===== config.mk =====
export PLATFORM = asap7
export DESIGN_NAME = multi_port_fifo
export DESIGN_NICKNAME = d
export VERILOG_FILES = /design/src/rtl/multi_port_fifo_pkg.sv /design/src/rtl/multi_port_fifo_prefix_count.sv /design/src/rtl/multi_port_fifo.sv
export SDC_FILE = /design/constraint.sdc
export NUM_CORES = 1
export LEC_CHECK = 0
export BUFFER_PORTS_ARGS = -buffer_cell BUFx2_ASAP7_75t_R
export CORE_MARGIN = 1.2
export CORE_UTILIZATION = 45
export CORNER = WC
export DETAILED_ROUTE_END_ITERATION = 10
export PLACE_DENSITY = 0.71
export SLEW_MARGIN = 20
export SYNTH_ARGS = -nofsm -noshare
export SYNTH_HDL_FRONTEND = slang
export SYNTH_SLANG_ARGS = --single-unit

===== constraint.sdc =====
# times in ps, capacitances in fF
create_clock -name clk -period 1010 [get_ports clk]
set_input_delay 202 -clock clk [delete_from_list [all_inputs] [get_ports clk]]
set_output_delay 202 -clock clk [all_outputs]
set_load 0.5 [all_outputs]

===== src/rtl/multi_port_fifo_pkg.sv =====
// Shared types and helpers for the multi-lane circular FIFO.
// Typedefs reflect the default configuration; the top re-derives widths from its parameters.
package fifo_pkg;

    localparam int unsigned ENTRY_WIDTH_DEF = 32;
    localparam int unsigned N_ENTRIES_DEF   = 8;
    localparam int unsigned PTR_WIDTH_DEF   = $clog2(N_ENTRIES_DEF);
    localparam int unsigned CTR_WIDTH_DEF   = PTR_WIDTH_DEF + 1;
    localparam int unsigned LANES_MAX       = 32;

    typedef logic [ENTRY_WIDTH_DEF-1:0] entry_t;
    typedef logic [PTR_WIDTH_DEF-1:0]   ptr_t;
    typedef logic [CTR_WIDTH_DEF-1:0]   ctr_t;

    // Number of consecutive ones starting at bit 0, looking only at the low n bits.
    function automatic int unsigned leading_ones(input logic [LANES_MAX-1:0] v,
                                                 input int unsigned n);
        int unsigned cnt;
        logic        stop;
        cnt  = 0;
        stop = 1'b0;
        for (int unsigned i = 0; i < LANES_MAX; i++) begin
            if (i < n && !stop) begin
                if (v[i]) cnt++;
                else      stop = 1'b1;
            end
        end
        return cnt;
    endfunction

endpackage


===== src/rtl/multi_port_fifo_prefix_count.sv =====
// Leading-ones counter: how many lanes, from lane 0 upward, are contiguously set.
module prefix_count
    import fifo_pkg::*;
#(
    parameter  int unsigned WIDTH     = 2,
    localparam int unsigned CNT_WIDTH = $clog2(WIDTH + 1)
) (
    input  logic [WIDTH-1:0]     vec_i,
    output logic [CNT_WIDTH-1:0] cnt_o
);

    logic [LANES_MAX-1:0] vec_ext;

    always_comb begin
        vec_ext              = '0;
        vec_ext[WIDTH-1:0]   = vec_i;
        cnt_o                = CNT_WIDTH'(leading_ones(vec_ext, WIDTH));
    end

endmodule


===== src/rtl/multi_port_fifo.sv =====
// Multi-lane in-order circular FIFO: up to N_ENQ pushes and N_DEQ pops per cycle.
// All outputs derive from registered state only; internal state is exported for debug.
module multi_port_fifo
    import fifo_pkg::*;
#(
    parameter  int unsigned N_ENTRIES   = 8,
    parameter  int unsigned ENTRY_WIDTH = 32,
    parameter  int unsigned N_ENQ       = 2,
    parameter  int unsigned N_DEQ       = 2,
    localparam int unsigned PTR_WIDTH   = $clog2(N_ENTRIES),
    localparam int unsigned CTR_WIDTH   = PTR_WIDTH + 1
) (
    input  logic                                    clk,
    input  logic                                    rst,
    input  logic                                    flush,
    input  logic [N_ENQ-1:0]                        enq_valid,
    input  logic [N_ENQ-1:0][ENTRY_WIDTH-1:0]       enq_data,
    output logic [N_ENQ-1:0]                        enq_ready,
    input  logic [N_DEQ-1:0]                        deq_ready,
    output logic [N_DEQ-1:0]                        deq_valid,
    output logic [N_DEQ-1:0][ENTRY_WIDTH-1:0]       deq_data,
    output logic [CTR_WIDTH-1:0]                    count,
    output logic [N_ENTRIES-1:0][ENTRY_WIDTH-1:0]   current_entry_reg_state,
    output logic [CTR_WIDTH-1:0]                    current_enq_up_counter_state,
    output logic [CTR_WIDTH-1:0]                    current_deq_up_counter_state
);

    localparam int unsigned NE_WIDTH = $clog2(N_ENQ + 1);
    localparam int unsigned ND_WIDTH = $clog2(N_DEQ + 1);

    logic [N_ENTRIES-1:0][ENTRY_WIDTH-1:0] mem_q, mem_d;
    logic [CTR_WIDTH-1:0]                  enq_ctr_q, enq_ctr_d;
    logic [CTR_WIDTH-1:0]                  deq_ctr_q, deq_ctr_d;

    logic [CTR_WIDTH-1:0] free;
    logic [NE_WIDTH-1:0]  n_enq;
    logic [ND_WIDTH-1:0]  n_deq;
    logic [PTR_WIDTH-1:0] rd_ptr;
    logic [PTR_WIDTH-1:0] wr_ptr;

    // Occupancy comes from the counters' difference; the extra wrap bit separates full from empty.
    always_comb begin
        count = enq_ctr_q - deq_ctr_q;
        free  = CTR_WIDTH'(N_ENTRIES) - count;
    end

    always_comb begin
        enq_ready = '0;
        for (int unsigned k = 0; k < N_ENQ; k++) begin
            enq_ready[k] = 32'(free) > k;
        end
    end

    always_comb begin
        deq_valid = '0;
        deq_data  = '0;
        rd_ptr    = '0;
        for (int unsigned k = 0; k < N_DEQ; k++) begin
            rd_ptr       = deq_ctr_q[PTR_WIDTH-1:0] + PTR_WIDTH'(k);
            deq_valid[k] = 32'(count) > k;
            deq_data[k]  = mem_q[rd_ptr];
        end
    end

    prefix_count #(.WIDTH(N_ENQ)) u_enq_count (
        .vec_i (enq_valid & enq_ready),
        .cnt_o (n_enq)
    );

    prefix_count #(.WIDTH(N_DEQ)) u_deq_count (
        .vec_i (deq_valid & deq_ready),
        .cnt_o (n_deq)
    );

    // Flush rewinds both counters but leaves stored data in place and drops this cycle's writes.
    always_comb begin
        mem_d     = mem_q;
        enq_ctr_d = enq_ctr_q + CTR_WIDTH'(n_enq);
        deq_ctr_d = deq_ctr_q + CTR_WIDTH'(n_deq);
        wr_ptr    = '0;
        if (flush) begin
            enq_ctr_d = '0;
            deq_ctr_d = '0;
        end else begin
            for (int unsigned k = 0; k < N_ENQ; k++) begin
                wr_ptr = enq_ctr_q[PTR_WIDTH-1:0] + PTR_WIDTH'(k);
                if (k < 32'(n_enq)) mem_d[wr_ptr] = enq_data[k];
            end
        end
    end

    always_ff @(posedge clk) begin
        if (rst) begin
            mem_q     <= '0;
            enq_ctr_q <= '0;
            deq_ctr_q <= '0;
        end else begin
            mem_q     <= mem_d;
            enq_ctr_q <= enq_ctr_d;
            deq_ctr_q <= deq_ctr_d;
        end
    end

    assign current_entry_reg_state      = mem_q;
    assign current_enq_up_counter_state = enq_ctr_q;
    assign current_deq_up_counter_state = deq_ctr_q;

endmodule

* Word-level counts from Yosys, hierarchy flattened
Cells that the tools add are included.
** Storage, ports and cells
- Output and inout port bits :: 336
- Bits in registers :: 264
- Input port bits :: 71
** Cells by class
- Bitwise logic cells :: 2
- Add/subtract/negate cells :: 8
- Reduce and logical (&&, ||, !) cells :: 3
- Magnitude comparators :: 12
- Multiplexer cells :: 19
** Operators by type and width (count)
- $mux 256 :: 3
- $bwmux 256 :: 2
- $bmux 32 s3 :: 2
- $demux 32 s3 :: 2
- $mux 32 :: 4
- $gt 4x1->1 const B :: 4
- $lt 3x4->1 const B :: 4
- $add 4x2->4 :: 2
- $mux 2 :: 4
- $add 3x1->3 const B :: 2
- $ge 3x1->1 const B :: 2
- $add 2x1->2 const B :: 2
- $and 2x2->2 :: 2
- $lt 1x2->1 const A :: 2
- $sub 4x4->4 :: 1
- $sub 4x4->4 const A :: 1
- $logic_and 1x1->1 :: 2
- $mux 1 :: 2
- $reduce_or 2->1 :: 1

* Depth between registers and ports, before layout
Gate-level depths: netlist of the first run.
- Depth in word-level cells :: 13
- Gate-level depth with buffers :: 15
- Depth with buffers taken out :: 11

* Modules after synthesis
From an unflattened synthesis of the first run, not the netlist that was laid out.
** Unflattened totals
- Cell total of the unflattened synthesis :: 2432
- Area, all modules :: 273.288 sq um
** Modules (own cells, without submodules)
- multi_port_fifo :: area an instance 272.704 sq um, instances 1, cells an instance 2426
- prefix_count :: area an instance 0.292 sq um, instances 2, cells an instance 3

* Least setup slack after synthesis of the first run
No wires, ideal clock.
- Path kind :: register -> output
- Start :: register deq_ctr_q[0], in the netlist current_deq_up_counter_state[0]
- End :: output port enq_ready[1]
- Data arrival time :: 626.2 ps
- Data required time :: 808.0 ps
- Slack :: 181.8 ps
- Cell stages (with the launch flop) :: 13
- Buffers on the path :: 4
- Cells stage by stage :: DFFHQNx1 -> INVx1 -> BUFx2 -> BUFx2 -> AND2x2 -> FAx1 -> XNOR2x2 -> XNOR2x2 -> NAND2x1 -> OR3x1 -> BUFx3 -> BUFx2 -> AND2x2
** On the way
- Cells in the longest elaborated chain, start to end :: 3
** Ends and longest elaborated chain
- from (decl) :: RTL line multi_port_fifo.sv:33 : logic [CTR_WIDTH-1:0] deq_ctr_q, deq_ctr_d;
- from (signal assigned) :: RTL line multi_port_fifo.sv:100 : deq_ctr_q <= deq_ctr_d;
- $sub 4x4->4 :: RTL line multi_port_fifo.sv:43 : count = enq_ctr_q - deq_ctr_q;
- $sub 4x4->4 :: RTL line multi_port_fifo.sv:44 : free = CTR_WIDTH'(N_ENTRIES) - count;
- $gt 4x1->1 :: RTL line multi_port_fifo.sv:50 : enq_ready[k] = 32'(free) > k;
- to (decl) :: RTL line multi_port_fifo.sv:18 : output logic [N_ENQ-1:0] enq_ready,
Every way passes these cells.

==> impl_metrics.tcl, run 1 <==
set metrics [dict create \
    hold_depth 2 \
    clockBufferDepth 3 \
    place_inst 2357 \
    ctsHoldBuffers 0 \
    place_congestion 0.606 \
    synthSimpleGateAreaFrac_pct 20.7 \
    hold_viol 0 \
    postLayoutCoreUtil_pct 51.4 \
    ant_nets 0 \
    drc_errors 0 \
    critPathArrivalTime_ps 758 \
    viasPerCell 8.92 \
    grt_pass1_vias 17997 \
    cts_sinks 264 \
    cts_setup_buffers 0 \
    yosysMostFrequentCell "NAND2x1" \
    grt_pass1_wl_um 10900 \
    cts_tree "done" \
    cts-root-buf "BUFx8" \
    syn_to_final_growth_pct 12.2 \
    drtPass1Iterations 5 \
    fillers 2668 \
    finalNonFillerCells 2395 \
    htreeDepth 1 \
    synthAdderAreaFrac_pct 0.0856 \
    ys_top_cells_by_area "DFFHQNx1 32%, NAND2x1 10%, OA211x2 9.4%" \
    syn_avg_cell_area_sq_um 0.120 \
    hp-start "current_entry_reg_state[204]" \
    synthTopCellsByCount "277 x NAND2x1, 267 x INVx1, 264 x DFFHQNx1" \
    syn_area_sq_um 238 \
    timing.slew.headroom_pct 19.7 \
    dp_hpwl_um 5420 \
    nets 2289 \
    finalClockSkew_ps 10.9 \
    grt_use_total_pct 13.5 \
    wire_per_inst_um 3.20 \
    grt_start_max_net_pins 107 \
    ioPinCount 407 \
    fin_hold_ws_ps 97.2 \
    cts_buffers 16 \
    tightest_slew_ps 257 \
    synth_cells 1989 \
    status "completed" \
    core_area_sq_um 521 \
    synth_comb_area_leader "compound AO/OA/AOI/OAI gates" \
    hold_path_class "reg -> reg" \
    fin_crit_sh_pct 95.0 \
    power_density_mw_per_mm2 2110 \
    num_vias 21352 \
    synth_cell_types 38 \
    worstPathMaxFanout 80 \
    r2r_setup_slack_ps 205 \
    rr_worst_depth 10 \
    antennaDiodeCount 0 \
    io_buffers 406 \
    power_mw 0.564 \
    multiInputGateArea_sq_um 130 \
    wl_um 7680 \
    peakVddDrop_mv 1.09 \
    rsz0062_at_grt "no" \
    slew_violations 0 \
    fmax_ghz 1.04 \
    r2r_start "current_enq_up_counter_state[0]" \
    finalCriticalPeriod_ps 960 \
    crit_type "reg -> out" \
    finalSetupTns_ps 0 \
    min_to "current_entry_reg_state[204]" \
    synth_compound_area_share_pct 33.2 \
    dieArea_sq_um 646 \
    worst_setup_path_end_kind "primary output" \
    die_y_um 25.4 \
    p_leak_nw 4030 \
    synth_nets 2061 \
    cp-start-kind "register" \
    ys_seq_elements 264 \
    seq_area_sq_um 77.1 \
    critPathRequiredTime_ps 808 \
    path_clk_slew_ps 23 \
    synthFlopType "DFFHQNx1" \
    insertion_delay_ps 123 \
    finalSetupViolations 0 \
    yosys.area.top_type "DFFHQNx1" \
    synth_top_area_share_pct 32.3 \
    synth_xor_area_share_pct 0.673 \
    die_x_um 25.4 \
    drive_gt1_share_pct 39.8 \
    drtIter0Drc 800 \
    maxCapViolations 0 \
    yosysWarningCount 1 \
    seq_area_frac_synth_pct 32.3 \
    floorplan.initialDensity_pct 45.8 \
    rows 84 \
    cts.repair.resized 0 \
    regToRegEndpoint "current_entry_reg_state[174]" \
    grt-ovfl-total 0 \
    synthArstFlopShare_pct 0 \
]
==> cell usage in the layout, fill, tap and decap left out, drive strengths merged <==
| cell | n |
|---|---|
| DFFHQN | 264 |
| OR5 | 2 |
| AO31 | 6 |
| AND3 | 126 |
| AO32 | 87 |
| OR2 | 5 |
| BUF | 481 |
| INV | 273 |
| AOI211 | 1 |
| OA21 | 68 |
| OA222 | 1 |
| OA31 | 8 |
| XNOR2 | 7 |
| NAND2 | 277 |
| OA211 | 193 |
| OR4 | 3 |
| AND5 | 2 |
| OR3 | 66 |
| AO221 | 108 |
| AND2 | 20 |
| CKINVDC | 1 |
| FA | 1 |
| OA33 | 3 |
| AO222 | 1 |
| AO22 | 95 |
| AOI21 | 5 |
| AND4 | 5 |
| AO211 | 1 |
| XOR2 | 3 |
| AO21 | 69 |
| NOR2 | 43 |
| NAND3 | 2 |
==> flip-flops by register name (all words and copies together) (netlist names) <==
name	count
current_enq_up_counter_state	4
current_deq_up_counter_state	4
current_entry_reg_state	256
==> critical path, stage by stage (launching register included) <==
cell and delay, ps:
DFFHQNx3 164, BUFx6f 95, BUFx2 126, NAND2x1 27, OA211x2 60, AO21x1 40, OA21x2 38, BUFx2 30
==> per-layer routing <==
metal	global-route usage (%)	routed length, um	up-vias
M1	-	-	7489
M6	0	0	0
M2	31.5	2660	11332
M7	0	0	-
M3	25.4	3420	2203
M4	5.03	1220	326
M5	3.94	378	2
==> cell families (layout without fill, tap and decap cells) <==
kind of cell               Yosys count  in the layout
AOI/OAI and AO/OA                  646            646
xor gates and xnor gates            10             10
adders and majority gates            1              1
buffers and inverters              517            755
DFF                                264            264
and+or+nand+nor                    551            551
==> area by class of cell <==
| cell class | count | area share, % |
|---|---|---|
| Timing Repair Buffer | 455 | 13.5 |
| Clock buffer | 26 | 2.41 |
| Inverter | 272 | 4.53 |
| Tap cell | 168 | 1.83 |
| Multi-Input combinational cell | 1208 | 48.7 |
| Clock inverter | 2 | 0.158 |
| Sequential cell | 264 | 28.8 |
==> how the worst max path moves through the flow <==
stage,startpoint,to,cells after the start,slack (ps)
floorplan,current_deq_up_counter_state[0],enq_ready[1],12,182
global placement,current_deq_up_counter_state[1],current_entry_reg_state[224],8,194
detailed placement,current_deq_up_counter_state[1],current_entry_reg_state[224],8,189
CTS,current_deq_up_counter_state[2],deq_data[9],7,59
global route,current_deq_up_counter_state[2],deq_data[9],7,11
finish,current_deq_up_counter_state[2],deq_data[9],7,50
==> per-stage QoR <==
step / instance area (sq um) / worst slack, ps
final: 267 / 50.1
after global routing: 267 / 10.7
after detailed placement: 258 / 189
after global placement: 258 / 194
after CTS: 264 / 58.9
after floorplan: 238 / 182
==> report_power, final <==
part | total [mW] | leakage, nW | internal [mW] | switching [mW]
Clock | 0.192 | 141 | 0.105 | 0.0868
Combinational | 0.111 | 3210 | 0.0544 | 0.0531
Sequential | 0.262 | 674 | 0.254 | 0.00698
Total | 0.564 | 4030 | 0.413 | 0.147
No activity file was read; power rests on OpenSTA's default activity.
==> run 2, diff against run 1 <==
--- a/config.mk
+++ b/config.mk
@@ -6,6 +6,7 @@
 export NUM_CORES = 1
 export LEC_CHECK = 0
 export BUFFER_PORTS_ARGS = -buffer_cell BUFx2_ASAP7_75t_R
+export CAP_MARGIN = 10
 export CORE_MARGIN = 1.2
 export CORE_UTILIZATION = 45
 export CORNER = WC
==> constraint.sdc (replaced) <==
# times in ps, capacitances in fF
create_clock -name clk -period 970 [get_ports clk]
set_input_delay 194 -clock clk [delete_from_list [all_inputs] [get_ports clk]]
set_output_delay 194 -clock clk [all_outputs]
set_load 0.5 [all_outputs]
==> run 2 against run 1 <==
  * Power up 3.9%
  * Via count fell by 1.4%
  * Utilization fell by 0.34 points
  * Register-to-register slack lost 74 ps
  * Clock skew increased by 0.33 ps
  * Sequential power increased by 4%
  * Largest cell class unchanged
  * Largest power group unchanged
==> impl_metrics.tcl, run 2 (synthesized netlist as in run 1, its figures left out) <==
set metrics [dict create \
    status "completed" \
    die_y_um 25.4 \
    combPwrFrac_pct 19.4 \
    tightest_slew_ps 254 \
    cts_tree "done" \
    grt_pass1_vias 17775 \
    cellInternalPower_mw 0.425 \
    finalClockSkew_ps 11.2 \
    fillers 2720 \
    placed_area_sq_um 257 \
    drc_errors 0 \
    finalSetupTns_ps 0 \
    insertion_delay_ps 122 \
    place_ws_ps 136 \
    critPathRequiredTime_ps 776 \
    largest_reg_flops 256 \
    io_buffers 406 \
    timing.final.ws_setup_ps 76.1 \
    maxCapViolations 0 \
    viasPerCell 8.82 \
    nets 2283 \
    cp-start-kind "register" \
    final_common_cell "BUFx2" \
    p_seq_share_pct 46.5 \
    drive_gt1_share_pct 39.6 \
    rows 84 \
    num_vias 21062 \
    floorplan.initialDensity_pct 45.8 \
    antennaDiodeCount 0 \
    die_x_um 25.4 \
    dieArea_sq_um 646 \
    hold_path_class "reg -> reg" \
    finalSetupViolations 0 \
    hold_viol 0 \
    cts.repair.resized 0 \
    syn_to_final_growth_pct 11.4 \
    wire_per_inst_um 3.21 \
    fin_crit_sh_pct 92.2 \
    ctsHoldBuffers 0 \
    grt_pass1_wl_um 10900 \
    dp_hpwl_um 5400 \
    ioPinCount 407 \
    worst_setup_path_end_kind "primary output" \
    cts_sinks 264 \
    cts-root-buf "BUFx8" \
    finalInstanceArea_sq_um 266 \
    ant_nets 0 \
    fmax_ghz 1.12 \
    peakVddDrop_mv 1.21 \
    grt_use_total_pct 13.5 \
    power_density_mw_per_mm2 2210 \
    power_mw 0.586 \
    clockBufferDepth 3 \
    rsz0062_at_grt "no" \
    switchingPower_mw 0.157 \
    finalCriticalPeriod_ps 894 \
    timing.slew.headroom_pct 20.6 \
    critPathArrivalTime_ps 700 \
    slew_violations 0 \
    worstPathMaxFanout 106 \
    place_congestion 0.594 \
    cts_setup_buffers 0 \
    wl_um 7670 \
    crit_type "reg -> out" \
    drtIter0Drc 809 \
    path_clk_slew_ps 22 \
    layout_common_cells "426 x BUFx2, 277 x NAND2x1, 265 x INVx1" \
    power_frac_clock_pct 34.1 \
    core_area_sq_um 521 \
    p_leak_nw 3950 \
    switching_share_pct 26.7 \
    grt_start_max_net_pins 107 \
    cts_buffers 17 \
    fin_hold_ws_ps 97.0 \
    htreeDepth 1 \
    drtPass1Iterations 5 \
    grt-ovfl-total 0 \
]
==> run 2: cell types whose count changed in the layout (fill, tap and decap cells not counted) <==
cell	previous run	this run
BUFx16f	22	16
CKINVDCx9p33	0	1
CKINVDCx10	1	0
INVx3	2	3
CKINVDCx5p33	0	1
INVx6	0	1
BUFx2	433	426
BUFx4f	0	3
BUFx3	3	5
BUFx10	5	3
==> run 2: power by group through the flow <==
| stage | registers (mW) | logic (mW) | clock network [mW] |
|---|---|---|---|
| 2_1_floorplan | 0.280 | 0.0799 | 0 |
| 4_1_cts | 0.273 | 0.113 | 0.199 |
| 6_report | 0.273 | 0.114 | 0.200 |
| 5_1_grt | 0.273 | 0.119 | 0.207 |
| 3_3_place_gp | 0.281 | 0.112 | 0 |
| 3_5_place_dp | 0.281 | 0.113 | 0 |
==> run 2: layer usage <==
layer	wire length (um)	vias to the layer above	track usage [%]	share of wire, %
M1	-	7476	-	-
M2	2610	11065	32.0	34
M3	3470	2195	25.6	45
M4	1240	324	4.59	16
M5	356	2	3.77	4.6
M6	1	0	0	0.013
M7	0	-	0	0
==> run 2: path summary, 6_finish.rpt <==
path,from,end,slack (ps),cells after the start
max,current_deq_up_counter_state[1],enq_ready[1],76,7
min,current_entry_reg_state[214],current_entry_reg_state[214],97,2
max reg2reg,current_enq_up_counter_state[0],current_entry_reg_state[241],130,11
min reg2reg,current_entry_reg_state[214],current_entry_reg_state[214],97,2
==> run 2: stage by stage <==
| step | util (%) | std cells |
|---|---|---|
| floorplan | - | 1989 |
| global placement | 49.5 | 2356 |
| detailed placement | 49.5 | 2356 |
| CTS | 50.8 | 2384 |
| global route | 51.0 | 2388 |
| finish | 51.0 | 2388 |
==> run 2: final cells by class <==
class	instances	area, sq um	area share, %
multi-input combinational	1208	130	49.1
sequential	264	77.1	29.0
clock buffer	23	6.08	2.29
clock inverter	5	0.991	0.373
tap	168	4.90	1.84
timing repair buffer	448	34.2	12.9
inverter	272	12.1	4.56
==> run 2: critical path, cell delays in order (launching register included) <==
cell and delay (ps):
DFFHQNx3 117, BUFx6f 74, OA211x2 123, OA31x2 48, OR3x1 48, BUFx3 70
AND2x2 58, BUFx2 30
==> run 3, diff against run 2 <==
==> constraint.sdc (replaced) <==
# times in ps, capacitances in fF
create_clock -name clk -period 970 [get_ports clk]
set_input_delay 97 -clock clk [delete_from_list [all_inputs] [get_ports clk]]
set_output_delay 97 -clock clk [all_outputs]
set_load 0.5 [all_outputs]
==> run 3 against run 2 <==
  * Setup slack got worse by 17 ps
  * Register-to-register slack got worse by 20 ps
  * Maximum frequency decreased by 1.8%
  * Combinational power about the same
  * Final area increased by 0.33%
  * Utilization increased by 0.17 points
  * Critical path depth increased by 2
  * Critical path type unchanged
  * Critical endpoint is now deq_data[18]
  * Largest cell class unchanged
  * Largest power group unchanged
==> impl_metrics.tcl, run 3 (synthesized netlist as in run 1, its figures left out) <==
set metrics [dict create \
    status "completed" \
    dieArea_sq_um 646 \
    fillers 2727 \
    rows 84 \
    grt-ovfl-total 0 \
    crit_type "reg -> out" \
    die_y_um 25.4 \
    final_common_cell "BUFx2" \
    ant_nets 0 \
    m4_length_um 1220 \
    grt_use_total_pct 13.5 \
    hold_viol 0 \
    cts-root-buf "BUFx8" \
    ioPinCount 407 \
    cts_buffers 17 \
    finalNonFillerCells 2387 \
    crit_path_cell_trace "BUFx6f > BUFx24 > BUFx24 > BUFx5 > NAND2x1 > OA211x2 > AO21x1 > OA21x2 > BUFx2" \
    io_buffers 406 \
    place_inst 2352 \
    route.m3.wl_um 3450 \
    cts.repair.resized 0 \
    worst_setup_path_end_kind "primary output" \
    critPathRequiredTime_ps 873 \
    path_clk_slew_ps 25 \
    ctsHoldBuffers 0 \
    p_leak_nw 3980 \
    cp_common_cell "BUFx24" \
    cts_sinks 264 \
    drtPass1Iterations 5 \
    antennaDiodeCount 0 \
    cts_setup_buffers 0 \
    fmax_ghz 1.10 \
    largest_reg_flops 256 \
    peakVddDrop_mv 1.24 \
    cts_tree "done" \
    place_congestion 0.595 \
    drc_errors 0 \
    grt_start_max_net_pins 104 \
    power_density_mw_per_mm2 2200 \
    insertion_delay_ps 124 \
    m2_length_um 2680 \
    tightest_slew_ps 246 \
    timing.slew.headroom_pct 23.2 \
    dp_hpwl_um 5450 \
    cp-start-kind "register" \
    worstPathMaxFanout 69 \
    grt_pass1_vias 17862 \
    wire_per_inst_um 3.24 \
    drtIter0Drc 751 \
    critPathArrivalTime_ps 813 \
    fin_crit_sh_pct 93.9 \
    maxCapViolations 0 \
    hold_path_class "in -> reg" \
    cp_slowest_cell "DFFHQNx3" \
    drive_gt1_share_pct 39.6 \
    viasPerCell 8.90 \
    syn_to_final_growth_pct 11.8 \
    core_area_sq_um 521 \
    slew_violations 0 \
    die_x_um 25.4 \
    num_vias 21233 \
    rsz0062_at_grt "no" \
    finalSetupViolations 0 \
    finalCriticalPeriod_ps 910 \
    floorplan.initialDensity_pct 45.8 \
    critPathMaxStageDelay_ps 148 \
    grt_pass1_wl_um 10900 \
    htreeDepth 1 \
    layout_common_cells "416 x BUFx2, 277 x NAND2x1, 265 x INVx1" \
    finalClockSkew_ps 11.7 \
    clockBufferDepth 3 \
    nets 2281 \
    finalSetupTns_ps 0 \
    wl_um 7750 \
]
==> run 3: changes by cell type in the layout (fill, tap and decap cells not counted), moves of 2 or more <==
cell / delta
BUFx2: -10
BUFx3: +5
BUFx10: -3
BUFx16f: +2
BUFx24: +2
INVx5: +2
==> run 3: power breakdown <==
group | total, mW | switching [mW] | internal (mW)
clock | 0.199 | 0.0960 | 0.103
combinational | 0.115 | 0.0555 | 0.0562
sequential | 0.273 | 0.00714 | 0.265
==> run 3: layout make-up <==
class | instances | area (sq um) | area share, %
Timing Repair Buffer | 446 | 35.1 | 13.2
Clock inverter | 7 | 1.11 | 0.416
Inverter | 272 | 12.1 | 4.54
Sequential cell | 264 | 77.1 | 28.9
Clock buffer | 22 | 5.88 | 2.21
Multi-Input combinational cell | 1208 | 130 | 48.9
Tap cell | 168 | 4.90 | 1.84
==> run 3: layer usage <==
metal  global-route usage [%]  up-vias  part of all wire, %
M7                          0        -                    0
M6                          0        0                    0
M5                       4.01        2                  5.0
M4                       5.10      350                   16
M3                       25.6     2113                   45
M2                       31.6    11295                   35
M1                          -     7473                    -
==> run 3: through the flow <==
step | worst slack [ps] | hold slack (ps) | util (%) | instance area (sq um) | power [mW]
after floorplan | 198 | 94.3 | - | 238 | 0.359
after global placement | 131 | 96.6 | 49.4 | 257 | 0.393
after detailed placement | 113 | 96.2 | 49.4 | 257 | 0.394
after CTS | 75.8 | 39.6 | 50.8 | 264 | 0.584
after global routing | 45.7 | 36.4 | 51.2 | 266 | 0.598
final | 59.6 | 41.6 | 51.2 | 266 | 0.586
==> run 3: worst paths after layout <==
path                                       end                             from  cells after the start  slack [ps]
hold / removal    current_entry_reg_state[210]                     enq_data[50]                      3          42
setup reg to reg   current_entry_reg_state[44]  current_deq_up_counter_state[1]                      9         110
hold reg to reg   current_entry_reg_state[206]     current_entry_reg_state[206]                      2          97
setup / recovery                  deq_data[18]  current_deq_up_counter_state[2]                      9          60
==> run 3: critical path: cells and delay by family, from the launching register on <==
kind                   cells  cell delay, ps
buffers and inverters      5             288
DFF                        1             148
AOI/OAI and AO/OA          3             153
and+or+nand+nor            1              40
